This design was run with modified .lib files in place of the original ASAP7 PDK's. Gate delays, capacitances and power were changed (see the excerpt below), so these are not the results of the original ASAP7. The PDK's .lef, .gds and wire RC files are unchanged.

--- config.mk ---
export PLATFORM = asap7
export DESIGN_NAME = fp16_mac_feeder
export DESIGN_NICKNAME = d
export VERILOG_FILES = /design/src/rtl/fp16_feeder_pkg.sv /design/src/rtl/fp16_pair_fifo.sv /design/src/rtl/fp16_mac_feeder.sv
export SDC_FILE = /design/constraint.sdc
export NUM_CORES = 1
export LEC_CHECK = 0
export BUFFER_PORTS_ARGS = -buffer_cell BUFx2_ASAP7_75t_R
export CAP_MARGIN = 20
export CORE_MARGIN = 1.2
export CORE_UTILIZATION = 55
export CORNER = TC
export CTS_CLUSTER_SIZE = 30
export DETAILED_ROUTE_END_ITERATION = 10
export PLACE_DENSITY = 0.89
export SYNTH_ARGS = -nofsm -noshare
export SYNTH_HDL_FRONTEND = slang
export SYNTH_SLANG_ARGS = --single-unit
export TC_NLDM_LIB_FILES = /design/modified/asap7sc7p5t_AO_RVT_TT_nldm_211120.lib /design/modified/asap7sc7p5t_INVBUF_RVT_TT_nldm_220122.lib /design/modified/asap7sc7p5t_OA_RVT_TT_nldm_211120.lib /design/modified/asap7sc7p5t_SIMPLE_RVT_TT_nldm_211120.lib /design/modified/asap7sc7p5t_SEQ_RVT_TT_nldm_220123.lib
--- constraint.sdc ---
# times in ps, capacitances in fF
create_clock -name CLK -period 280 [get_ports CLK]
set_input_delay 14 -clock CLK [delete_from_list [all_inputs] [get_ports CLK]]
set_output_delay 14 -clock CLK [all_outputs]
set_load 1 [all_outputs]
--- src/rtl/fp16_feeder_pkg.sv ---
// fp16_feeder_pkg
// Shared definitions for the fp16 MAC feeder: the controller state type,
// the fp16 constants it drives or inspects, and a small helper that spots
// an all-ones exponent (NaN or infinity).
// No ports (package).
package fp16_feeder_pkg;

  typedef enum logic [2:0] {
    ST_IDLE,
    ST_CLEAR,
    ST_STREAM,
    ST_DRAIN,
    ST_DONE
  } feeder_state_e;

  localparam logic [15:0] FP16_ZERO    = 16'h0000;
  localparam logic [4:0]  FP16_EXP_MAX = 5'h1F;

  // True for NaN and infinity alike; both make the dot product meaningless.
  function automatic logic fp16_exp_is_max(input logic [15:0] value);
    return value[14:10] == FP16_EXP_MAX;
  endfunction

endpackage

--- src/rtl/fp16_pair_fifo.sv ---
// fp16_pair_fifo
// Operand-pair FIFO: DEPTH entries of 32 bits ({a, b}), first-word
// fall-through read so the head pair is visible on rdata while not empty.
// Pointers carry one extra wrap bit so full and empty are distinguishable.
// Ports:
//   clk, rst_n    clock, asynchronous active-low reset (empties the FIFO)
//   push, wdata   write one entry (ignored while full)
//   pop, rdata    remove the head entry (ignored while empty) / head entry
//   full, empty   occupancy status
module fp16_pair_fifo #(
  parameter int DEPTH = 8
) (
  input  logic        clk,
  input  logic        rst_n,
  input  logic        push,
  input  logic [31:0] wdata,
  input  logic        pop,
  output logic [31:0] rdata,
  output logic        full,
  output logic        empty
);

  localparam int AW = $clog2(DEPTH);

  logic [AW:0] wr_ptr_q, wr_ptr_d;
  logic [AW:0] rd_ptr_q, rd_ptr_d;
  logic [31:0] mem_q [DEPTH];
  logic        do_push;
  logic        do_pop;

  // Same index with differing wrap bits means the writer is a lap ahead.
  assign empty   = (wr_ptr_q == rd_ptr_q);
  assign full    = (wr_ptr_q[AW] != rd_ptr_q[AW]) &&
                   (wr_ptr_q[AW-1:0] == rd_ptr_q[AW-1:0]);
  assign do_push = push && !full;
  assign do_pop  = pop && !empty;
  assign rdata   = mem_q[rd_ptr_q[AW-1:0]];

  always_comb begin
    wr_ptr_d = wr_ptr_q;
    rd_ptr_d = rd_ptr_q;
    if (do_push) wr_ptr_d = wr_ptr_q + (AW+1)'(1);
    if (do_pop)  rd_ptr_d = rd_ptr_q + (AW+1)'(1);
  end

  always_ff @(posedge clk or negedge rst_n) begin
    if (!rst_n) begin
      wr_ptr_q <= '0;
      rd_ptr_q <= '0;
    end else begin
      wr_ptr_q <= wr_ptr_d;
      rd_ptr_q <= rd_ptr_d;
    end
  end

  // Storage needs no reset: an entry is only read after it has been written.
  always_ff @(posedge clk) begin
    if (do_push) mem_q[wr_ptr_q[AW-1:0]] <= wdata;
  end

endmodule

--- src/rtl/fp16_mac_feeder.sv ---
// fp16_mac_feeder
// Buffers fp16 operand pairs and, on a start request, streams `len` of them
// into an external multiply-accumulate unit: one clear cycle, the pairs
// (zero bubbles whenever the FIFO runs dry), DRAIN_CYC zero cycles to flush
// the MAC pipeline, then the accumulator is captured into result with a
// one-cycle done pulse.
// Optional feature: define FP16_FEEDER_NAN_DET_EN to get a sticky nan_flag
// raised when any streamed operand has an all-ones exponent (cleared when
// the next start is accepted). Without it nan_flag is tied low.
// Ports:
//   CLK, RESETn                    clock, asynchronous active-low reset
//   in_valid/in_ready/in_a/in_b    operand-pair push channel
//   start, len                     dot-product request and pair count
//   mac_a, mac_b, mac_clr_n        registered operands and accumulator clear
//   acc_in                         accumulator value from the MAC
//   result, done, busy, nan_flag   dot-product result and status
module fp16_mac_feeder
  import fp16_feeder_pkg::*;
#(
  parameter int DEPTH     = 8,
  parameter int LEN_W     = 8,
  parameter int DRAIN_CYC = 4
) (
  input  logic             CLK,
  input  logic             RESETn,
  input  logic             in_valid,
  output logic             in_ready,
  input  logic [15:0]      in_a,
  input  logic [15:0]      in_b,
  input  logic             start,
  input  logic [LEN_W-1:0] len,
  output logic [15:0]      mac_a,
  output logic [15:0]      mac_b,
  output logic             mac_clr_n,
  input  logic [15:0]      acc_in,
  output logic [15:0]      result,
  output logic             done,
  output logic             busy,
  output logic             nan_flag
);

  localparam int DRAIN_W = (DRAIN_CYC < 2) ? 1 : $clog2(DRAIN_CYC + 1);

  feeder_state_e      state_q, state_d;
  logic [LEN_W-1:0]   count_q, count_d;
  logic [DRAIN_W-1:0] drain_cnt_q, drain_cnt_d;
  logic [15:0]        mac_a_q, mac_a_d;
  logic [15:0]        mac_b_q, mac_b_d;
  logic               mac_clr_n_q, mac_clr_n_d;
  logic [15:0]        result_q, result_d;
  logic               done_q, done_d;
  logic               zero_len_q, zero_len_d;

  logic               fifo_full;
  logic               fifo_empty;
  logic               fifo_pop;
  logic [31:0]        fifo_rdata;

  assign in_ready  = !fifo_full;
  assign busy      = (state_q != ST_IDLE);
  assign mac_a     = mac_a_q;
  assign mac_b     = mac_b_q;
  assign mac_clr_n = mac_clr_n_q;
  assign result    = result_q;
  assign done      = done_q;

  fp16_pair_fifo #(
    .DEPTH (DEPTH)
  ) u_fifo (
    .clk   (CLK),
    .rst_n (RESETn),
    .push  (in_valid && in_ready),
    .wdata ({in_a, in_b}),
    .pop   (fifo_pop),
    .rdata (fifo_rdata),
    .full  (fifo_full),
    .empty (fifo_empty)
  );

  // Every registered output is computed for the state being entered, so
  // mac_clr_n is low exactly while the FSM sits in CLEAR and the operands
  // default to fp16 zero unless a pair is popped this cycle.
  always_comb begin
    state_d     = state_q;
    count_d     = count_q;
    drain_cnt_d = drain_cnt_q;
    mac_a_d     = FP16_ZERO;
    mac_b_d     = FP16_ZERO;
    mac_clr_n_d = 1'b1;
    result_d    = result_q;
    done_d      = 1'b0;
    zero_len_d  = zero_len_q;
    fifo_pop    = 1'b0;

    case (state_q)
      ST_IDLE: begin
        if (start) begin
          if (len != '0) begin
            state_d     = ST_CLEAR;
            count_d     = len;
            zero_len_d  = 1'b0;
            mac_clr_n_d = 1'b0;
          end else begin
            state_d    = ST_DONE;
            zero_len_d = 1'b1;
          end
        end
      end
      ST_CLEAR: begin
        state_d = ST_STREAM;
      end
      ST_STREAM: begin
        if (!fifo_empty) begin
          fifo_pop = 1'b1;
          mac_a_d  = fifo_rdata[31:16];
          mac_b_d  = fifo_rdata[15:0];
          count_d  = count_q - LEN_W'(1);
          if (count_q == LEN_W'(1)) begin
            state_d     = ST_DRAIN;
            drain_cnt_d = DRAIN_W'(DRAIN_CYC);
          end
        end
      end
      ST_DRAIN: begin
        drain_cnt_d = drain_cnt_q - DRAIN_W'(1);
        if (drain_cnt_q == DRAIN_W'(1)) state_d = ST_DONE;
      end
      ST_DONE: begin
        // A zero-length request never touched the MAC, so its answer is +0.
        result_d = zero_len_q ? FP16_ZERO : acc_in;
        done_d   = 1'b1;
        state_d  = ST_IDLE;
      end
      default: begin
        state_d = ST_IDLE;
      end
    endcase
  end

  always_ff @(posedge CLK or negedge RESETn) begin
    if (!RESETn) begin
      state_q     <= ST_IDLE;
      count_q     <= '0;
      drain_cnt_q <= '0;
      mac_a_q     <= FP16_ZERO;
      mac_b_q     <= FP16_ZERO;
      mac_clr_n_q <= 1'b1;
      result_q    <= FP16_ZERO;
      done_q      <= 1'b0;
      zero_len_q  <= 1'b0;
    end else begin
      state_q     <= state_d;
      count_q     <= count_d;
      drain_cnt_q <= drain_cnt_d;
      mac_a_q     <= mac_a_d;
      mac_b_q     <= mac_b_d;
      mac_clr_n_q <= mac_clr_n_d;
      result_q    <= result_d;
      done_q      <= done_d;
      zero_len_q  <= zero_len_d;
    end
  end

`ifdef FP16_FEEDER_NAN_DET_EN
  logic nan_q, nan_d;

  // Sticky across the whole request; only a newly accepted start clears it.
  always_comb begin
    nan_d = nan_q;
    if (state_q == ST_IDLE && start) begin
      nan_d = 1'b0;
    end else if (fifo_pop &&
                 (fp16_exp_is_max(fifo_rdata[31:16]) ||
                  fp16_exp_is_max(fifo_rdata[15:0]))) begin
      nan_d = 1'b1;
    end
  end

  always_ff @(posedge CLK or negedge RESETn) begin
    if (!RESETn) nan_q <= 1'b0;
    else         nan_q <= nan_d;
  end

  assign nan_flag = nan_q;
`else
  assign nan_flag = 1'b0;
`endif

endmodule

--- asap7_excerpts/config.mk ---
# From asap7/config.mk (excerpt)
# A value set with ?= is a default, which the design's own settings replace.
export DONT_USE_CELLS          = *x1p*_ASAP7* *xp*_ASAP7*
export DONT_USE_CELLS          += SDF* ICG*
export IO_PLACER_H             ?= M4
export IO_PLACER_V             ?= M5
export MIN_ROUTING_LAYER       ?= M2
export MIN_CLK_ROUTING_LAYER   ?= M4
export MAX_ROUTING_LAYER       ?= M7
--- asap7_excerpts/tech.lef ---
# From asap7/lef/asap7_tech_1x_201209.lef (excerpt)
LAYER M2
  TYPE ROUTING ;
  DIRECTION HORIZONTAL ;
  WIDTH 0.018 ;
  PITCH 0.045 0.036 ;
END M2
LAYER M3
  TYPE ROUTING ;
  DIRECTION VERTICAL ;
  PITCH 0.036 ;
  WIDTH 0.018 ;
END M3
LAYER M4
  TYPE ROUTING ;
  DIRECTION HORIZONTAL ;
  PITCH 0.048 ;
  WIDTH 0.024 ;
END M4
LAYER M5
  TYPE ROUTING ;
  DIRECTION VERTICAL ;
  PITCH 0.048 ;
  WIDTH 0.024 ;
END M5
LAYER M6
  TYPE ROUTING ;
  DIRECTION HORIZONTAL ;
  PITCH 0.064 ;
  WIDTH 0.032 ;
END M6
LAYER M7
  TYPE ROUTING ;
  DIRECTION VERTICAL ;
  PITCH 0.064 ;
  WIDTH 0.032 ;
  TYPE ROUTING ;
  DIRECTION VERTICAL ;
END M7
# From asap7/lef/asap7sc7p5t_28_R_1x_220121a.lef (excerpt)
SITE asap7sc7p5t
  CLASS CORE ;
  SIZE 0.054 BY 0.270 ;
END asap7sc7p5t
--- asap7_excerpts/setRC.tcl ---
# From asap7/setRC.tcl (excerpt)
# kohm/um and fF/um, for estimates until the routed wires are extracted.
set_layer_rc -layer M2 -resistance 4.62311E-02 -capacitance 1.84542E-01
set_layer_rc -layer M3 -resistance 3.63251E-02 -capacitance 1.53955E-01
set_layer_rc -layer M4 -resistance 2.03083E-02 -capacitance 1.89434E-01
set_layer_rc -layer M5 -resistance 1.93005E-02 -capacitance 1.71593E-01
set_layer_rc -layer M6 -resistance 1.18619E-02 -capacitance 1.76146E-01
set_layer_rc -layer M7 -resistance 1.25311E-02 -capacitance 1.47030E-01
set_wire_rc -signal -resistance 3.23151E-02 -capacitance 1.73323E-01
set_wire_rc -clock -resistance 5.13971E-02 -capacitance 1.44549E-01
--- asap7_excerpts/modified/cells.lib ---
/* modified .lib (not the original values) */
/* Excerpt of the modified library that the flow read. Cells: for some kinds of gate, the type with
   the most total area after synthesis of the first run. Some cells of the worst setup path after
   synthesis of the first run are included. Delay tables are given for some arcs of that path, cut
   to the rows and columns near its slews and loads. Where several tables fit an arc's edges, the
   slowest sets its delay; tables that set no delay on this path are left out. Further tables are
   examples, with their first few index points only. All files have the units and conditions of the
   first. Other cells, attributes and tables are omitted. */
/* /design/modified/asap7sc7p5t_AO_RVT_TT_nldm_211120.lib (modified) */
library (asap7sc7p5t_AO_RVT_TT_nldm_211120) {
  delay_model : table_lookup;
  capacitive_load_unit (1,ff);
  leakage_power_unit : "1pW";
  time_unit : "1ps";
  voltage_unit : "1V";
  nom_voltage : 0.7;
  lu_table_template (delay_template_7x7_x1) {
    variable_1 : input_net_transition;
    variable_2 : total_output_net_capacitance;
  }
  power_lut_template (power_template_7x7_x1) {
    variable_1 : input_transition_time;
    variable_2 : total_output_net_capacitance;
  }
  cell (AO21x1_ASAP7_75t_R) {
    area : 0.08748;
    leakage_power () {
      value : 230.533;
    }
    pin (Y) {
      direction : output;
      function : "(A1 * A2) + (B)";
      max_capacitance : 46.08;
      internal_power () {
        related_pin : "B";
        when : "(!A1 * !A2)";
        rise_power (power_template_7x7_x1) {
          index_1 ("5, 10");
          index_2 ("0.72, 1.44, 2.88");
          values ( \
            "0.111179, 0.115639, 0.11929", \
            "0.106603, 0.110811, 0.114596" \
          );
        }
      }
    }
    pin (A1) {
      direction : input;
      capacitance : 0.489302;
    }
    pin (A2) {
      direction : input;
      capacitance : 0.501618;
    }
    pin (B) {
      direction : input;
      capacitance : 0.502249;
    }
  }
  cell (AO21x2_ASAP7_75t_R) {
    area : 0.10206;
    pin (Y) {
      direction : output;
      function : "(A1 * A2) + (B)";
      max_capacitance : 92.16;
      timing () {
        related_pin : "B";
        timing_sense : positive_unate;
        timing_type : combinational;
        when : "(!A1 * A2)";
        cell_rise (delay_template_7x7_x1) {
          index_1 ("5, 10");
          index_2 ("1.44, 2.88");
          values ( \
            "10.1613, 12.2924", \
            "11.3408, 13.4822" \
          );
        }
      }
    }
    pin (A1) {
      direction : input;
      capacitance : 0.489578;
    }
    pin (A2) {
      direction : input;
      capacitance : 0.503184;
    }
    pin (B) {
      direction : input;
      capacitance : 0.503752;
    }
  }
}
/* /design/modified/asap7sc7p5t_INVBUF_RVT_TT_nldm_220122.lib (modified) */
library (asap7sc7p5t_INVBUF_RVT_TT_nldm_211120) {
  lu_table_template (delay_template_7x7_x1) {
    variable_1 : input_net_transition;
    variable_2 : total_output_net_capacitance;
  }
  cell (BUFx2_ASAP7_75t_R) {
    area : 0.0729;
    leakage_power () {
      value : 169.168;
    }
    pin (Y) {
      direction : output;
      function : "A";
      max_capacitance : 92.16;
    }
    pin (A) {
      direction : input;
      capacitance : 0.480851;
    }
  }
  cell (BUFx6f_ASAP7_75t_R) {
    area : 0.1458;
    pin (Y) {
      direction : output;
      function : "A";
      max_capacitance : 184.32;
      timing () {
        related_pin : "A";
        timing_sense : positive_unate;
        timing_type : combinational;
        cell_fall (delay_template_7x7_x1) {
          index_1 ("10, 20");
          index_2 ("2.88, 5.76, 11.52, 23.04");
          values ( \
            "18.7469, 21.1324, 25.1258, 32.2506", \
            "22.536, 24.8876, 28.8815, 35.9893" \
          );
        }
      }
    }
    pin (A) {
      direction : input;
      capacitance : 1.08258;
    }
  }
  cell (INVx1_ASAP7_75t_R) {
    area : 0.04374;
    leakage_power () {
      value : 80.8309;
    }
    pin (Y) {
      direction : output;
      function : "!A";
      max_capacitance : 46.08;
      timing () {
        related_pin : "A";
        timing_sense : negative_unate;
        timing_type : combinational;
        cell_rise (delay_template_7x7_x1) {
          index_1 ("5, 10");
          index_2 ("0.72, 1.44, 2.88");
          values ( \
            "4.14429, 5.90475, 9.3453", \
            "5.21962, 6.96954, 10.3877" \
          );
        }
      }
    }
    pin (A) {
      direction : input;
      capacitance : 0.564134;
    }
  }
}
/* /design/modified/asap7sc7p5t_OA_RVT_TT_nldm_211120.lib (modified) */
library (asap7sc7p5t_OA_RVT_TT_nldm_211120) {
  lu_table_template (delay_template_7x7_x1) {
    variable_1 : input_net_transition;
    variable_2 : total_output_net_capacitance;
  }
  cell (OA211x2_ASAP7_75t_R) {
    area : 0.11664;
    leakage_power () {
      value : 185.382;
    }
    pin (Y) {
      direction : output;
      function : "(A1 * B * C) + (A2 * B * C)";
      max_capacitance : 92.16;
      timing () {
        related_pin : "A1";
        timing_sense : positive_unate;
        timing_type : combinational;
        cell_rise (delay_template_7x7_x1) {
          index_1 ("5, 10, 20");
          index_2 ("1.44, 2.88");
          values ( \
            "18.2344, 21.1364", \
            "19.2111, 22.1166", \
            "21.3564, 24.2514" \
          );
        }
      }
    }
    pin (A1) {
      direction : input;
      capacitance : 0.405116;
    }
    pin (A2) {
      direction : input;
      capacitance : 0.429034;
    }
    pin (B) {
      direction : input;
      capacitance : 0.326864;
    }
    pin (C) {
      direction : input;
      capacitance : 0.335697;
    }
  }
}
/* /design/modified/asap7sc7p5t_SIMPLE_RVT_TT_nldm_211120.lib (modified) */
library (asap7sc7p5t_SIMPLE_RVT_TT_nldm_211120) {
  lu_table_template (delay_template_7x7_x1) {
    variable_1 : input_net_transition;
    variable_2 : total_output_net_capacitance;
  }
  power_lut_template (power_template_7x7_x1) {
    variable_1 : input_transition_time;
    variable_2 : total_output_net_capacitance;
  }
  cell (AND3x1_ASAP7_75t_R) {
    area : 0.08748;
    leakage_power () {
      value : 191.444;
    }
    pin (Y) {
      direction : output;
      function : "(A * B * C)";
      max_capacitance : 46.08;
      timing () {
        related_pin : "B";
        timing_sense : positive_unate;
        timing_type : combinational;
        cell_fall (delay_template_7x7_x1) {
          index_1 ("10, 20");
          index_2 ("0.72, 1.44");
          values ( \
            "16.8509, 19.6053", \
            "20.351, 23.1117" \
          );
        }
      }
    }
    pin (A) {
      direction : input;
      capacitance : 0.424624;
    }
    pin (B) {
      direction : input;
      capacitance : 0.398171;
    }
    pin (C) {
      direction : input;
      capacitance : 0.397649;
    }
  }
  cell (NAND2x1_ASAP7_75t_R) {
    area : 0.08748;
    leakage_power () {
      value : 89.4108;
    }
    pin (Y) {
      direction : output;
      function : "(!A) + (!B)";
      max_capacitance : 46.08;
      timing () {
        related_pin : "A";
        timing_sense : negative_unate;
        timing_type : combinational;
        cell_rise (delay_template_7x7_x1) {
          index_1 ("5, 10, 20");
          index_2 ("0.72, 1.44, 2.88");
          values ( \
            "6.53757, 8.40502, 12.0474", \
            "7.61827, 9.54702, 13.1772", \
            "9.92294, 11.8153, 15.4905" \
          );
        }
      }
    }
    pin (A) {
      direction : input;
      capacitance : 0.752539;
    }
    pin (B) {
      direction : input;
      capacitance : 0.752652;
    }
  }
  cell (NOR2x1_ASAP7_75t_R) {
    area : 0.08748;
    leakage_power () {
      value : 107.502;
    }
    pin (Y) {
      direction : output;
      function : "(!A * !B)";
      max_capacitance : 46.08;
      timing () {
        related_pin : "B";
        timing_sense : negative_unate;
        timing_type : combinational;
        cell_rise (delay_template_7x7_x1) {
          index_1 ("10, 20, 40");
          index_2 ("0.72, 1.44, 2.88");
          values ( \
            "7.38222, 9.67434, 13.963", \
            "9.3312, 12.0272, 16.4335", \
            "11.9135, 15.5146, 21.1741" \
          );
        }
      }
      internal_power () {
        related_pin : "B";
        rise_power (power_template_7x7_x1) {
          index_1 ("5, 10");
          index_2 ("0.72, 1.44, 2.88");
          values ( \
            "0.234923, 0.239528, 0.242836", \
            "0.227475, 0.23456, 0.236525" \
          );
        }
      }
    }
    pin (A) {
      direction : input;
      capacitance : 1.09148;
    }
    pin (B) {
      direction : input;
      capacitance : 1.10873;
    }
  }
  cell (OR3x1_ASAP7_75t_R) {
    area : 0.08748;
    leakage_power () {
      value : 113.604;
    }
    pin (Y) {
      direction : output;
      function : "(A) + (B) + (C)";
      max_capacitance : 46.08;
    }
    pin (A) {
      direction : input;
      capacitance : 0.615169;
    }
    pin (B) {
      direction : input;
      capacitance : 0.575184;
    }
    pin (C) {
      direction : input;
      capacitance : 0.575482;
    }
  }
  cell (OR4x2_ASAP7_75t_R) {
    area : 0.11664;
    pin (Y) {
      direction : output;
      function : "(A) + (B) + (C) + (D)";
      max_capacitance : 92.16;
      timing () {
        related_pin : "D";
        timing_sense : positive_unate;
        timing_type : combinational;
        cell_fall (delay_template_7x7_x1) {
          index_1 ("20, 40");
          index_2 ("1.44, 2.88, 5.76");
          values ( \
            "33.3589, 36.6033, 41.7257", \
            "35.679, 38.9319, 44.0372" \
          );
        }
      }
    }
    pin (A) {
      direction : input;
      capacitance : 0.618022;
    }
    pin (B) {
      direction : input;
      capacitance : 0.57364;
    }
    pin (C) {
      direction : input;
      capacitance : 0.570257;
    }
    pin (D) {
      direction : input;
      capacitance : 0.588368;
    }
  }
  cell (TIEHIx1_ASAP7_75t_R) {
    area : 0.04374;
    leakage_power () {
      value : 1.29771;
    }
    pin (H) {
      direction : output;
      function : "1";
    }
  }
  cell (XNOR2x2_ASAP7_75t_R) {
    area : 0.16038;
    leakage_power () {
      value : 508.555;
    }
    pin (Y) {
      direction : output;
      function : "(A * B) + (!A * !B)";
      max_capacitance : 92.16;
    }
    pin (A) {
      direction : input;
      capacitance : 0.894843;
    }
    pin (B) {
      direction : input;
      capacitance : 0.86512;
    }
  }
  cell (XOR2x1_ASAP7_75t_R) {
    area : 0.17496;
    pin (Y) {
      direction : output;
      function : "(A * !B) + (!A * B)";
      max_capacitance : 46.08;
      timing () {
        related_pin : "A";
        timing_sense : positive_unate;
        timing_type : combinational;
        when : "!B";
        cell_fall (delay_template_7x7_x1) {
          index_1 ("40, 80");
          index_2 ("0.72, 1.44");
          values ( \
            "35.3414, 37.618", \
            "43.0574, 45.5049" \
          );
        }
      }
    }
    pin (A) {
      direction : input;
      capacitance : 1.39748;
    }
    pin (B) {
      direction : input;
      capacitance : 1.40077;
    }
  }
}
/* /design/modified/asap7sc7p5t_SEQ_RVT_TT_nldm_220123.lib (modified) */
library (asap7sc7p5t_SEQ_RVT_TT_nldm_220123) {
  lu_table_template (delay_template_7x7) {
    variable_1 : input_net_transition;
    variable_2 : total_output_net_capacitance;
  }
  power_lut_template (passive_power_template_7x1) {
    variable_1 : input_transition_time;
  }
  cell (DFFASRHQNx1_ASAP7_75t_R) {
    area : 0.37908;
    pin (QN) {
      direction : output;
      function : "IQN";
      max_capacitance : 46.08;
      timing () {
        related_pin : "CLK";
        timing_sense : non_unate;
        timing_type : rising_edge;
        cell_fall (delay_template_7x7) {
          index_1 ("5, 10");
          index_2 ("1.44, 2.88, 5.76");
          values ( \
            "61.0397, 70.5769, 84.6776", \
            "62.8508, 72.3927, 86.4932" \
          );
        }
      }
    }
    pin (CLK) {
      direction : input;
      capacitance : 0.425867;
    }
    pin (D) {
      direction : input;
      capacitance : 0.516745;
    }
    pin (RESETN) {
      direction : input;
      capacitance : 0.680607;
    }
    pin (SETN) {
      direction : input;
      capacitance : 0.993094;
    }
    ff (IQN,IQNN) {
      clear : "!SETN";
      clocked_on : "CLK";
      next_state : "!D";
      preset : "!RESETN";
    }
  }
  cell (DFFHQNx1_ASAP7_75t_R) {
    area : 0.2916;
    leakage_power () {
      value : 468.663;
    }
    pin (QN) {
      direction : output;
      function : "IQN";
      max_capacitance : 46.08;
    }
    pin (CLK) {
      direction : input;
      capacitance : 0.436757;
      internal_power () {
        when : "(!D * !QN)";
        fall_power (passive_power_template_7x1) {
          index_1 ("5, 10");
          values ( \
            "0.877971, 0.87272" \
          );
        }
      }
    }
    pin (D) {
      direction : input;
      capacitance : 0.514116;
    }
    ff (IQN,IQNN) {
      clocked_on : "CLK";
      next_state : "!D";
    }
  }
}
The following results are with the modified .lib, not the original.
# Cells and area after synthesis of the first run, for the excerpt's cell types
synth_cell_usage:
  columns: ["lib_cell", "count", "area_um2"]
  rows:
  - ["DFFHQNx1", 256, 74.650]
  - ["DFFASRHQNx1", 73, 27.673]
  - ["AO21x1", 306, 26.769]
  - ["NOR2x1", 228, 19.945]
  - ["OA211x2", 132, 15.396]
  - ["NAND2x1", 104, 9.098]
  - ["INVx1", 195, 8.529]
  - ["BUFx2", 113, 8.238]
  - ["AND3x1", 61, 5.336]
  - ["AO21x2", 36, 3.674]
  - ["OR3x1", 38, 3.324]
  - ["BUFx6f", 11, 1.604]
  - ["XNOR2x2", 7, 1.123]
  - ["XOR2x1", 3, 0.525]
  - ["OR4x2", 1, 0.117]
  - ["TIEHIx1", 1, 0.044]
  - ["types not in the excerpt (20)", 123, 14.536]
  - ["total", 1688, 220.581]

# Worst setup path after synthesis of the first run, arc by arc
# Ideal clock, no wire load.
synth_launch:
  kind: "flip-flop to flip-flop"
  launch_clock_arrival_ps: 0.0
synth_path_arcs:
  columns: ["lib_cell", "pins", "edge_in_out", "input_transition_ps", "fanout", "load_fF", "cell_delay_ps", "out_arrival_ps"]
  rows:
  - ["DFFASRHQNx1", "CLK -> QN", "rise -> fall", 0.0, 7, 4.63, 77.3, 77.3]
  - ["XOR2x1", "A -> Y", "fall -> fall", 51.8, 2, 1.18, 39.1, 116.4]
  - ["OR4x2", "D -> Y", "fall -> fall", 22.8, 4, 2.14, 35.3, 151.7]
  - ["BUFx6f", "A -> Y", "fall -> fall", 13.7, 10, 4.68, 21.6, 173.3]
  - ["AND3x1", "B -> Y", "fall -> fall", 10.7, 1, 1.08, 18.5, 191.8]
  - ["BUFx6f", "A -> Y", "fall -> fall", 10.9, 10, 11.42, 25.4, 217.2]
  - ["BUFx6f", "A -> Y", "fall -> fall", 18.7, 10, 9.85, 27.2, 244.4]
  - ["NOR2x1", "B -> Y", "fall -> rise", 16.9, 1, 0.50, 7.9, 252.4]
  - ["AO21x2", "B -> Y", "rise -> rise", 9.1, 1, 0.51, 9.7, 262.1]
synth_path_end:
  arrival_time_ps: 262.1
  required_ps: 267.7
  path_slack_ps: 5.5

The following results are with the modified .lib, not the original.
==> metrics, run 1 <==
r2r setup slk=-38 ps; Fillers=1,805; Clock Tree Buf Depth=3; Max Cap Violations=0; leading cell type in the layout, fill and taps excluded=BUFx2; CP required=367 ps; worst min path class=primary input to flop; FP Rows=73; number of distinct library cells after synthesis=36; Synth area leaders=DFFHQNx1 (34%), DFFASRHQNx1 (13%), AO21x1 (12%); maximum VDD drop=12.6 mV; die footprint=503 um^2; xor/xnor share of the synthesized area=0.0104; antenna-violating nets left=0; RD Place Congestion=0.550; diodes inserted=0; total power=9830 uW; pwr/cell area=37,900 nW/um^2; DRT Pass-1 Iters=4; share of post-route cells with drive strength above 1=0.350; vias after detailed routing=16,200; Clk Latency, worst-skew pair=104 ps; Arr. time, crit path=405 ps; area of the multi-input gates=96.0 um^2; Total Routing Usage GR=0.110; status=finished, violations left; largest net degree at the start of global routing=58; CTS tree=done; core area=394 um^2; sequential cell area=102 um^2; r2r startpoint=u_fifo.rd_ptr_q[0]$_DFFE_PN0P_; Leak Pwr=0.340 uW; CTS Sinks=329; clk_skew=8.35 ps; Adder-Cell Fraction of Synth Area=0; uppermost layer routed=M5; hpwl dp=2750 um; clock buffer count from CTS=40; post-synthesis simple-gate area fraction=0.184; CP Capture Type=flop; Vias/cell=7.19; post-layout minimum cycle time=318 ps; number of I/O pins=113; Slew HR=0.549; f_max=3.15 GHz; wl on M2=1600 um; Routed WL per cell=2.08 um; Die Width=22.4 um; Cell Area, Synth=221 um^2; Final Max Slew Viols=0; Die Span Y=22.4 um; Synth area leader=DFFHQNx1; Layout Area Growth over Synthesis=17.6%; Syn. warnings=1; fin crit share=1.13; nets@finish=2,137; Final Setup Violations=227; Seq cells post-synth=329; port bufs=111; Post-Syn Instances=1,688; sequential share of the synthesized area=0.464; drt initial violations=394; setup_tns=-2347 ps; Startpoint Class=flop; compound-cell area share of the yosys netlist=0.237; first-pass GRT wire length=7440 um; Starting Density=0.560; Yosys top cell area share=0.338; failing checks=negative setup slack; most frequent cells in the layout=BUFx2 (381), AO21x1 (306), DFFHQNx1 (256), NOR2x1 (228), INVx1 (195); critical path type=flop to flop; M3 WL post-DR=2380 um; WL M4=604 um; final cell count without fillers=2,252; Min-Delay Path Depth=6; R2R depth=7; hold path start=in_a[7]; maximum net fanout on the critical path=28; largest family of logic cells by synthesized area=compound AO/OA/AOI/OAI gates; H-tree Lvls=2; reg2reg end=u_fifo.mem_q[1][14]$_DFFE_PP_; worst hold endpoint=u_fifo.mem_q[3][23]$_DFFE_PP_; final setup margin=-37.7 ps; routed wire length=4690 um; number of global-route vias before repair=15,000; CTS root buf=BUFx4; # DRC=0; Mapped Avg Cell Area=0.131 um^2; Hold Vio Cnt, Final=0; total gr overflow=0; CTS clock-pin slew for the worst setup and hold paths=16 ps; Cells after DPL=1,921; worst slew pin tran=144 ps; RSZ-0062 raised after global routing=true
[cells by family after synthesis]
| kind of cell | after synthesis |
|---|---|
| AO/OA/AOI/OAI | 533 |
| AND/OR/NAND/NOR | 458 |
| buffers and inverters | 352 |
| flip-flops | 329 |
| XOR/XNOR | 14 |
| other | 2 |
[power breakdown]
part / switching [uW] / internal, uW / leakage (uW)
Sequential: 440 / 3920 / 0.144
Combinational: 1540 / 2620 / 0.182
Clock: 448 / 860 / 0.0149
[cell usage after synthesis]
master         n
OA211x2      132
XNOR2x2        7
AND5x1         4
AND3x1        61
NAND3x1        1
BUFx6f        11
OR2x2          1
AND4x1         5
AND4x2         1
OR3x1         38
AO21x2        36
AND2x2         9
AOI22x1        1
OR4x1          4
AO22x1         2
NOR3x1         1
BUFx12f        9
OAI21x1        3
OR4x2          1
TIELOx1        1
AO21x1       306
AO32x1         4
OAI22x1        4
OA21x2        39
NOR2x1       228
DFFASRHQNx1   73
NAND2x1      104
XOR2x1         3
BUFx3         17
BUFx4f         7
INVx1        195
AOI21x1        6
BUFx2        113
XOR2x2         4
TIEHIx1        1
DFFHQNx1     256
[registers in the layout, summed over array words and instances (netlist names)]
signal           cells
u_fifo.wr_ptr_q      4
zero_len_q           1
result              16
state_q              3
count_q              8
mac_b               16
drain_cnt_q          3
u_fifo.mem_q       256
done                 1
mac_a               16
mac_clr_n            1
u_fifo.rd_ptr_q      4
[area by class of cell]
type	instances	share of cell area
flip-flops and latches	329	0.394
clock inverters	1	0.000337
repair buffers	431	0.138
inverters	195	0.0329
tie cells	74	0.0125
well taps	146	0.0164
multi-input cells	1006	0.370
clock buffers	70	0.0360
[critical path: stages (launching register included)]
cell         delay [ps]
DFFASRHQNx1          71
XOR2x1               37
OR4x2                38
BUFx3                31
AND5x2               44
BUFx10               32
NOR2x1               14
AO21x1               11
[per-layer routing]
metal,track usage,vias to the layer above
M6,0,0
M7,0,-
M4,0.0213,130
M5,0.0195,0
M1,-,6254
M2,0.255,8628
M3,0.237,1184
[stage by stage]
| step | utilization | hold WS [ps] | area, um^2 | setup WS [ps] |
|---|---|---|---|---|
| 2_1_floorplan | - | -14.0 | 224 | 5.54 |
| 3_3_place_gp | 0.579 | 32.9 | 228 | 7.11 |
| 3_5_place_dp | 0.579 | 33.2 | 228 | -0.732 |
| 4_1_cts | 0.656 | 2.98 | 258 | -24.6 |
| 5_1_grt | 0.659 | 0.338 | 259 | -44.9 |
| 6_report | 0.659 | 6.03 | 259 | -37.7 |
[how the worst max path moves through the flow]
| stage | from | to | slack (ps) | cells after the start |
|---|---|---|---|---|
| 2_1_floorplan | u_fifo.wr_ptr_q[0]$_DFFE_PN0P_ | u_fifo.mem_q[5][23]$_DFFE_PP_ | 6 | 8 |
| 3_3_place_gp | u_fifo.rd_ptr_q[0]$_DFFE_PN0P_ | u_fifo.mem_q[6][8]$_DFFE_PP_ | 7 | 6 |
| 3_5_place_dp | u_fifo.rd_ptr_q[0]$_DFFE_PN0P_ | u_fifo.mem_q[6][9]$_DFFE_PP_ | -0.7 | 6 |
| 4_1_cts | u_fifo.rd_ptr_q[1]$_DFFE_PN0P_ | in_ready | -25 | 4 |
| 5_1_grt | u_fifo.rd_ptr_q[1]$_DFFE_PN0P_ | u_fifo.mem_q[1][10]$_DFFE_PP_ | -45 | 7 |
| 6_report | u_fifo.rd_ptr_q[0]$_DFFE_PN0P_ | u_fifo.mem_q[1][14]$_DFFE_PP_ | -38 | 7 |
[repair_timing]
action,4_1_cts,5_1_grt
setup endpoints to repair,28,281
cloned,8,1
hold buffers,246,0
pin swaps,4,0
hold endpoints to repair,315,0
gates resized for setup,40,14
setup buffers,5,0
(Power assumes the default switching activity.)
==> run 2: changes to the inputs <==
--- a/config.mk
+++ b/config.mk
@@ -5,14 +5,15 @@
 export SDC_FILE = /design/constraint.sdc
 export NUM_CORES = 1
 export LEC_CHECK = 0
+export ABC_AREA = 1
 export BUFFER_PORTS_ARGS = -buffer_cell BUFx2_ASAP7_75t_R
-export CAP_MARGIN = 20
+export CAP_MARGIN = 40
 export CORE_MARGIN = 1.2
-export CORE_UTILIZATION = 55
+export CORE_UTILIZATION = 60
 export CORNER = TC
 export CTS_CLUSTER_SIZE = 30
 export DETAILED_ROUTE_END_ITERATION = 10
-export PLACE_DENSITY = 0.89
+export PLACE_DENSITY = 0.91
 export SYNTH_ARGS = -nofsm -noshare
 export SYNTH_HDL_FRONTEND = slang
 export SYNTH_SLANG_ARGS = --single-unit
==> constraint.sdc (replaced) <==
# times in ps, capacitances in fF
create_clock -name CLK -period 345 [get_ports CLK]
set_input_delay 17.25 -clock CLK [delete_from_list [all_inputs] [get_ports CLK]]
set_output_delay 17.25 -clock CLK [all_outputs]
set_load 1 [all_outputs]
The following results are with the modified .lib, not the original.
==> run 2 against run 1 <==
Effect of this change: sequential power is 25% lower; the run now ends clean; clock-buffer cell count is 39 lower; register-to-register slack better by 51 ps.
==> metrics, run 2 <==
Post-Syn Instances=2,241 (+33%); Max Cap Violations=0 (unchanged); H-tree Lvls=1 (-1); CTS tree=done; largest net degree at the start of global routing=131 (+130%); CTS Sinks=329 (unchanged); setup_tns=0 ps (+2347 ps); final core occ=0.679 (+0.0203); Slew HR=0.413 (-0.136); post-layout minimum cycle time=331 ps (+13.7 ps); clk_skew=10.9 ps (+2.52 ps); FP Rows=80 (+9.6%); Clock Tree Buf Depth=3 (unchanged); RSZ-0062 raised after global routing=false; number of distinct library cells after synthesis=27 (-25%); CTS root buf=BUFx8; top-count cell post-synth=NAND2x1; max reg flops=256 (unchanged); number of I/O pins=113 (unchanged); DP Area=294 um^2 (+29%); most frequent cells in the layout=NAND2x1 (531), BUFx2 (358), INVx1 (352), AO21x1 (283), NAND3x1 (260); ys flop type=DFFHQNx1; CTS clock-pin slew for the worst setup and hold paths=17 ps (about the same); reg2reg end=u_fifo.mem_q[7][6]$_DFFE_PP_; Startpoint Class=flop; maximum VDD drop=11.8 mV (-6.3%); # DRC=0 (unchanged); CP max stage cell=DFFASRHQNx1; Syn. warnings=1 (unchanged); Die Width=24.3 um (+8.3%); Final Cell Area=320 um^2 (+23%); core area=471 um^2 (+20%); clock buffer count from CTS=20 (-50%); first-pass GRT wire length=9250 um (+24%); Synth area leaders=DFFHQNx1 (26%), NAND2x1 (16%), NAND3x1 (15%); maximum net fanout on the critical path=25 (-11%); hpwl dp=3520 um (+28%); DRT Pass-1 Iters=4 (unchanged); Cell Area, Synth=288 um^2 (+30%); routed wire length=5890 um (+25%); crit-path max cell delay=81 ps (+10 ps); worst min path class=primary input to asynchronous set/reset pin; most frequent CP cell=NAND2x2; Seq cells post-synth=329 (unchanged); Leak Pwr=0.361 uW (+6.1%); drt initial violations=373 (-5.3%); vias after detailed routing=19,200 (+18%); die footprint=590 um^2 (+17%); Die Span Y=24.3 um (+8.3%); sequential share of the synthesized area=0.356 (-0.108); antenna-violating nets left=0 (unchanged); critical path type=flop to flop; diodes inserted=0 (unchanged); fin crit share=0.961 (-0.174); sequence of cells on the critical path=INVx2 > NAND2x2 > NAND2x2 > NAND2x2 > INVx2 > NAND2x2 > INVx2 > AOI21x1 > BUFx6f > BUFx3 > NAND3x1 > BUFx2 > NAND2x1; Hold Vio Cnt, Final=0 (unchanged); number of global-route vias before repair=18,400 (+22%); CP Capture Type=flop; Mapped Avg Cell Area=0.128 um^2 (-1.8%); Routed WL per cell=2.14 um (+2.8%); CP required=423 ps (+56 ps); worst slew pin tran=188 ps (+43.6 ps); f_max=3.02 GHz (-4.1%); Total Routing Usage GR=0.119 (+0.00937); R2R depth=13 (+6); Vias/cell=6.97 (-3.0%); Starting Density=0.610 (+0.0501); nets@finish=2,636 (+23%); status=complete, no violations; r2r setup slk=14 ps (+51 ps); total gr overflow=0 (unchanged); Yosys top cell area share=0.260 (-0.0788); Post-synth top cells=NAND2x1 (531), INVx1 (353), AO21x1 (283); Layout Area Growth over Synthesis=11.3%; Arr. time, crit path=410 ps (+5 ps); Synth area leader=DFFHQNx1; pwr/cell area=25,100 nW/um^2 (-34%); r2r startpoint=u_fifo.wr_ptr_q[1]$_DFFE_PN0P_; Final Setup Violations=0 (-100%); RD Place Congestion=0.546 (-0.65%); share of post-route cells with drive strength above 1=0.254 (-0.0964); port bufs=111 (unchanged); Clk Latency, worst-skew pair=96 ps (-8 ps); Post-synth ARST share=0.222 (unchanged); Final Max Slew Viols=0 (unchanged); leading cell type in the layout, fill and taps excluded=NAND2x1
run 2: cell count changes after synthesis, sizes merged, moves of 44 or more:
cell   before  now
INV       195  359
NAND2     104  720
NAND3       1  260
OA211     132    0
AND3       61   17
AO21      342  283
NOR2      228   17
run 2: timing repair:
| item | 4_1_cts | 5_1_grt |
|---|---|---|
| setup buffers | 0 | 0 |
| hold buffers | 242 | 0 |
| hold endpoints to repair | 334 | 0 |
| gates resized for setup | 0 | 0 |
run 2: per-stage QoR:
| stage | cells | setup WS [ps] | hold slack (ps) | power [uW] |
|---|---|---|---|---|
| 2_1_floorplan | 2313 | 98.0 | -10.8 | 6540 |
| 4_1_cts | 2749 | 22.1 | 0.0283 | 8000 |
| 5_1_grt | 2750 | 7.34 | 3.10 | 8240 |
| 6_report | 2750 | 13.6 | 3.13 | 8030 |
| 3_5_place_dp | 2471 | 40.2 | 38.7 | 6840 |
| 3_3_place_gp | 2470 | 47.7 | 39.5 | 6760 |
run 2: worst max path at each step:
stage / start / endpoint / slack [ps] / cells after the start
after floorplan: state_q[2]$_DFFE_PN0P_ / mac_a[0]$_DFF_PN0_ / 98 / 7
after global placement: u_fifo.wr_ptr_q[1]$_DFFE_PN0P_ / u_fifo.mem_q[2][6]$_DFFE_PP_ / 48 / 12
after detailed placement: u_fifo.wr_ptr_q[1]$_DFFE_PN0P_ / u_fifo.mem_q[2][6]$_DFFE_PP_ / 40 / 12
after CTS: u_fifo.wr_ptr_q[1]$_DFFE_PN0P_ / u_fifo.mem_q[7][6]$_DFFE_PP_ / 22 / 13
after global routing: u_fifo.wr_ptr_q[1]$_DFFE_PN0P_ / u_fifo.mem_q[7][6]$_DFFE_PP_ / 7 / 13
final: u_fifo.wr_ptr_q[1]$_DFFE_PN0P_ / u_fifo.mem_q[7][6]$_DFFE_PP_ / 14 / 13
run 2: layout make-up:
cell class                 instances  area [um^2]
clock inverter                     5        0.671
fill                            1880          151
tap                              160         4.67
multi-input combinational       1378          153
timing repair buffer             414         32.9
sequential                       329          102
tie                               74         3.24
clock buffer                      31         7.51
inverter                         359         15.8
run 2: power by group:
group | leakage [uW] | internal [uW] | switching (uW)
Clock | 0.0152 | 655 | 382
Combinational | 0.203 | 1900 | 1840
Sequential | 0.143 | 3050 | 216
Total | 0.361 | 5600 | 2430
run 2: worst max-delay path, delay by kind of cell, from the launching register on:
family                 cells  cell delay, ps
and+or+nand+nor            6              43
buffers and inverters      6             143
AOI/OAI and AO/OA          1              38
DFF                        1              81
run 2: cells by family (layout without fill, tap and decap cells):
group,Yosys count,in the layout,synth area share
buf+inv,532,809,0.112
other cells,2,74,0.000304
simple gates,1026,1026,0.417
flops,329,329,0.356
xor+xnor,4,4,0.00223
compound gates,348,348,0.113
run 2: layer usage:
layer / vias to the layer above / share of wire / routed length [um] / track usage
M6: 0 / 0.00051 / 3 / 0
M3: 1246 / 0.55 / 3230 / 0.278
M5: 5 / 0.021 / 121 / 0.0178
M4: 108 / 0.12 / 692 / 0.0173
M1: 7436 / - / - / -
M2: 10400 / 0.31 / 1840 / 0.259
M7: - / 0 / 0 / 0
==> run 3: changes to the inputs <==
--- a/config.mk
+++ b/config.mk
@@ -8,12 +8,14 @@
 export ABC_AREA = 1
 export BUFFER_PORTS_ARGS = -buffer_cell BUFx2_ASAP7_75t_R
 export CAP_MARGIN = 40
+export CELL_PAD_IN_SITES_DETAIL_PLACEMENT = 1
+export CELL_PAD_IN_SITES_GLOBAL_PLACEMENT = 2
 export CORE_MARGIN = 1.2
-export CORE_UTILIZATION = 60
+export CORE_UTILIZATION = 41
 export CORNER = TC
 export CTS_CLUSTER_SIZE = 30
 export DETAILED_ROUTE_END_ITERATION = 10
-export PLACE_DENSITY = 0.91
+export PLACE_DENSITY = 0.93
 export SYNTH_ARGS = -nofsm -noshare
 export SYNTH_HDL_FRONTEND = slang
 export SYNTH_SLANG_ARGS = --single-unit
The following results are with the modified .lib, not the original.
==> run 3 against run 2 <==
Effect of this change: core utilization is 21 points lower; worst setup slack worse by 13 ps; cell count is 3.1% higher; via count is 0.45% higher; clock skew is 2.8 ps lower; total power is 0.67% higher; critical path type unchanged; critical path depth is 1 lower.
==> metrics, run 3 (same netlist as run 2, synthesis figures left out) <==
Clock Tree Buf Depth=3 (unchanged); sequential cell area=102 um^2 (unchanged); Die Width=28.9 um (+19%); Fillers=4,527 (+140%); wl on M2=2530 um (+37%); Max Cap Violations=0 (unchanged); Startpoint Class=flop; Place WS=38.5 ps (-1.71 ps); status=complete, no violations; CP required=425 ps (+2 ps); largest net degree at the start of global routing=101 (-23%); pwr/cell area=25,100 nW/um^2 (about the same); worst min path class=primary input to asynchronous set/reset pin; R2R depth=12 (-1); RSZ-0062 raised after global routing=false; area of the multi-input gates=153 um^2 (unchanged); Hold Vio Cnt, Final=0 (unchanged); FP Rows=97 (+21%); r2r setup slk=0.9 ps (-13 ps); post-layout minimum cycle time=344 ps (+12.7 ps); WL M4=426 um (-38%); Routed WL per cell=2.35 um (+9.9%); die footprint=834 um^2 (+41%); diodes inserted=0 (unchanged); total gr overflow=0 (unchanged); CTS tree=done; Die Span Y=28.9 um (+19%); Arr. time, crit path=425 ps (+15 ps); post-cts resize count=0 (unchanged); critical path type=flop to flop; nets@finish=2,638 (+0.076%); number of I/O pins=113 (unchanged); clk_skew=8.04 ps (-2.83 ps); maximum VDD drop=9.11 mV (-23%); max reg flops=256 (unchanged); fin crit share=0.997 (+0.0367); H-tree Lvls=1 (unchanged); worst slew pin tran=261 ps (+73.2 ps); Slew HR=0.184 (-0.229); Starting Density=0.416 (-0.194); setup_tns=0 ps (unchanged); Layout Area Growth over Synthesis=12.1%; share of post-route cells with drive strength above 1=0.254 (+0.000288); M3 WL post-DR=3590 um (+11%); Vias/cell=6.80 (-2.5%); RD Place Congestion=0.537 (-1.6%); final setup margin=0.908 ps (-12.7 ps); CTS clock-pin slew for the worst setup and hold paths=16 ps (about the same); Crit. Startpoint=u_fifo.wr_ptr_q[1]$_DFFE_PN0P_; CTS Sinks=329 (unchanged); total power=8090 uW (+0.67%); r2r startpoint=u_fifo.wr_ptr_q[1]$_DFFE_PN0P_; hpwl dp=4060 um (+15%); Final Setup Violations=0 (unchanged); first-pass GRT wire length=10,300 um (+11%); core area=692 um^2 (+47%); vias after detailed routing=19,300 (+0.45%); leading cell type in the layout, fill and taps excluded=NAND2x1; number of global-route vias before repair=19,100 (+3.8%); maximum net fanout on the critical path=74 (+200%); antenna-violating nets left=0 (unchanged); Total Routing Usage GR=0.0958 (-0.0236); clock buffer count from CTS=21 (+5.0%); CP Capture Type=flop; CTS root buf=BUFx8; Leak Pwr=0.361 uW (about the same); # DRC=0 (unchanged); reg2reg end=u_fifo.mem_q[3][22]$_DFFE_PP_; DRT Pass-1 Iters=4 (unchanged); drt initial violations=331 (-11%); f_max=2.91 GHz (-3.7%); port bufs=111 (unchanged); routed wire length=6670 um (+13%); Final Max Slew Viols=0 (unchanged); Clk Latency, worst-skew pair=95 ps (about the same); most frequent cells in the layout=NAND2x1 (531), BUFx2 (360), INVx1 (352), AO21x1 (283), NAND3x1 (260)
## run 3: how the worst max path moves through the flow
stage / endpoint / slack [ps]
2_1_floorplan: mac_a[0]$_DFF_PN0_ / 98
3_3_place_gp: u_fifo.mem_q[1][12]$_DFFE_PP_ / 48
3_5_place_dp: u_fifo.mem_q[0][24]$_DFFE_PP_ / 39
4_1_cts: u_fifo.mem_q[3][12]$_DFFE_PP_ / 23
5_1_grt: u_fifo.mem_q[0][23]$_DFFE_PP_ / 1
6_report: u_fifo.mem_q[3][22]$_DFFE_PP_ / 0.9
## run 3: per-layer routing
layer	global-route usage	vias to the layer above	share of wire
M1	-	7439	-
M2	0.215	11000	0.38
M3	0.221	757	0.54
M4	0.0108	100	0.064
M5	0.0122	2	0.017
M6	0	2	0
M7	0	-	0.00015
## run 3: final cells by class
cell class,count,share of cell area
clock buffer,30,0.0238
timing repair buffer,415,0.101
sequential,329,0.318
tap,243,0.0220
multi-input combinational,1378,0.475
inverter,359,0.0491
clock inverter,6,0.00163
tie,74,0.0100
## run 3: where the power goes
group	total (uW)	switching (uW)	internal, uW
sequential	3270	222	3050
combinational	3750	1860	1900
clock	1070	391	674
## run 3: what timing repair did
item / CTS / global route
hold buffers: 246 / 0
endpoints found under the setup margin: 0 / 0
setup buffers: 0 / 0
endpoints found under the hold margin: 314 / 0
## run 3: worst max-delay path, cell delays in order, from the launching register on
cell,delay [ps]
DFFASRHQNx1,95
INVx2,18
NAND2x2,11
NAND2x2,5
NAND2x2,7
INVx2,6
NAND2x2,7
INVx2,5
AOI21x1,13
BUFx6f,48
NAND3x1,11
BUFx2,26
NAND2x1,7
## run 3: per-stage QoR
step                      cells   util  instance area, um^2  hold slack (ps)
after floorplan            2313      -                  291            -10.8
after global placement     2550  0.427                  296             38.8
after detailed placement   2551  0.428                  296             39.4
after CTS                  2833  0.466                  322           0.0270
after global routing       2834  0.466                  322             1.19
final                      2834  0.466                  322             2.25
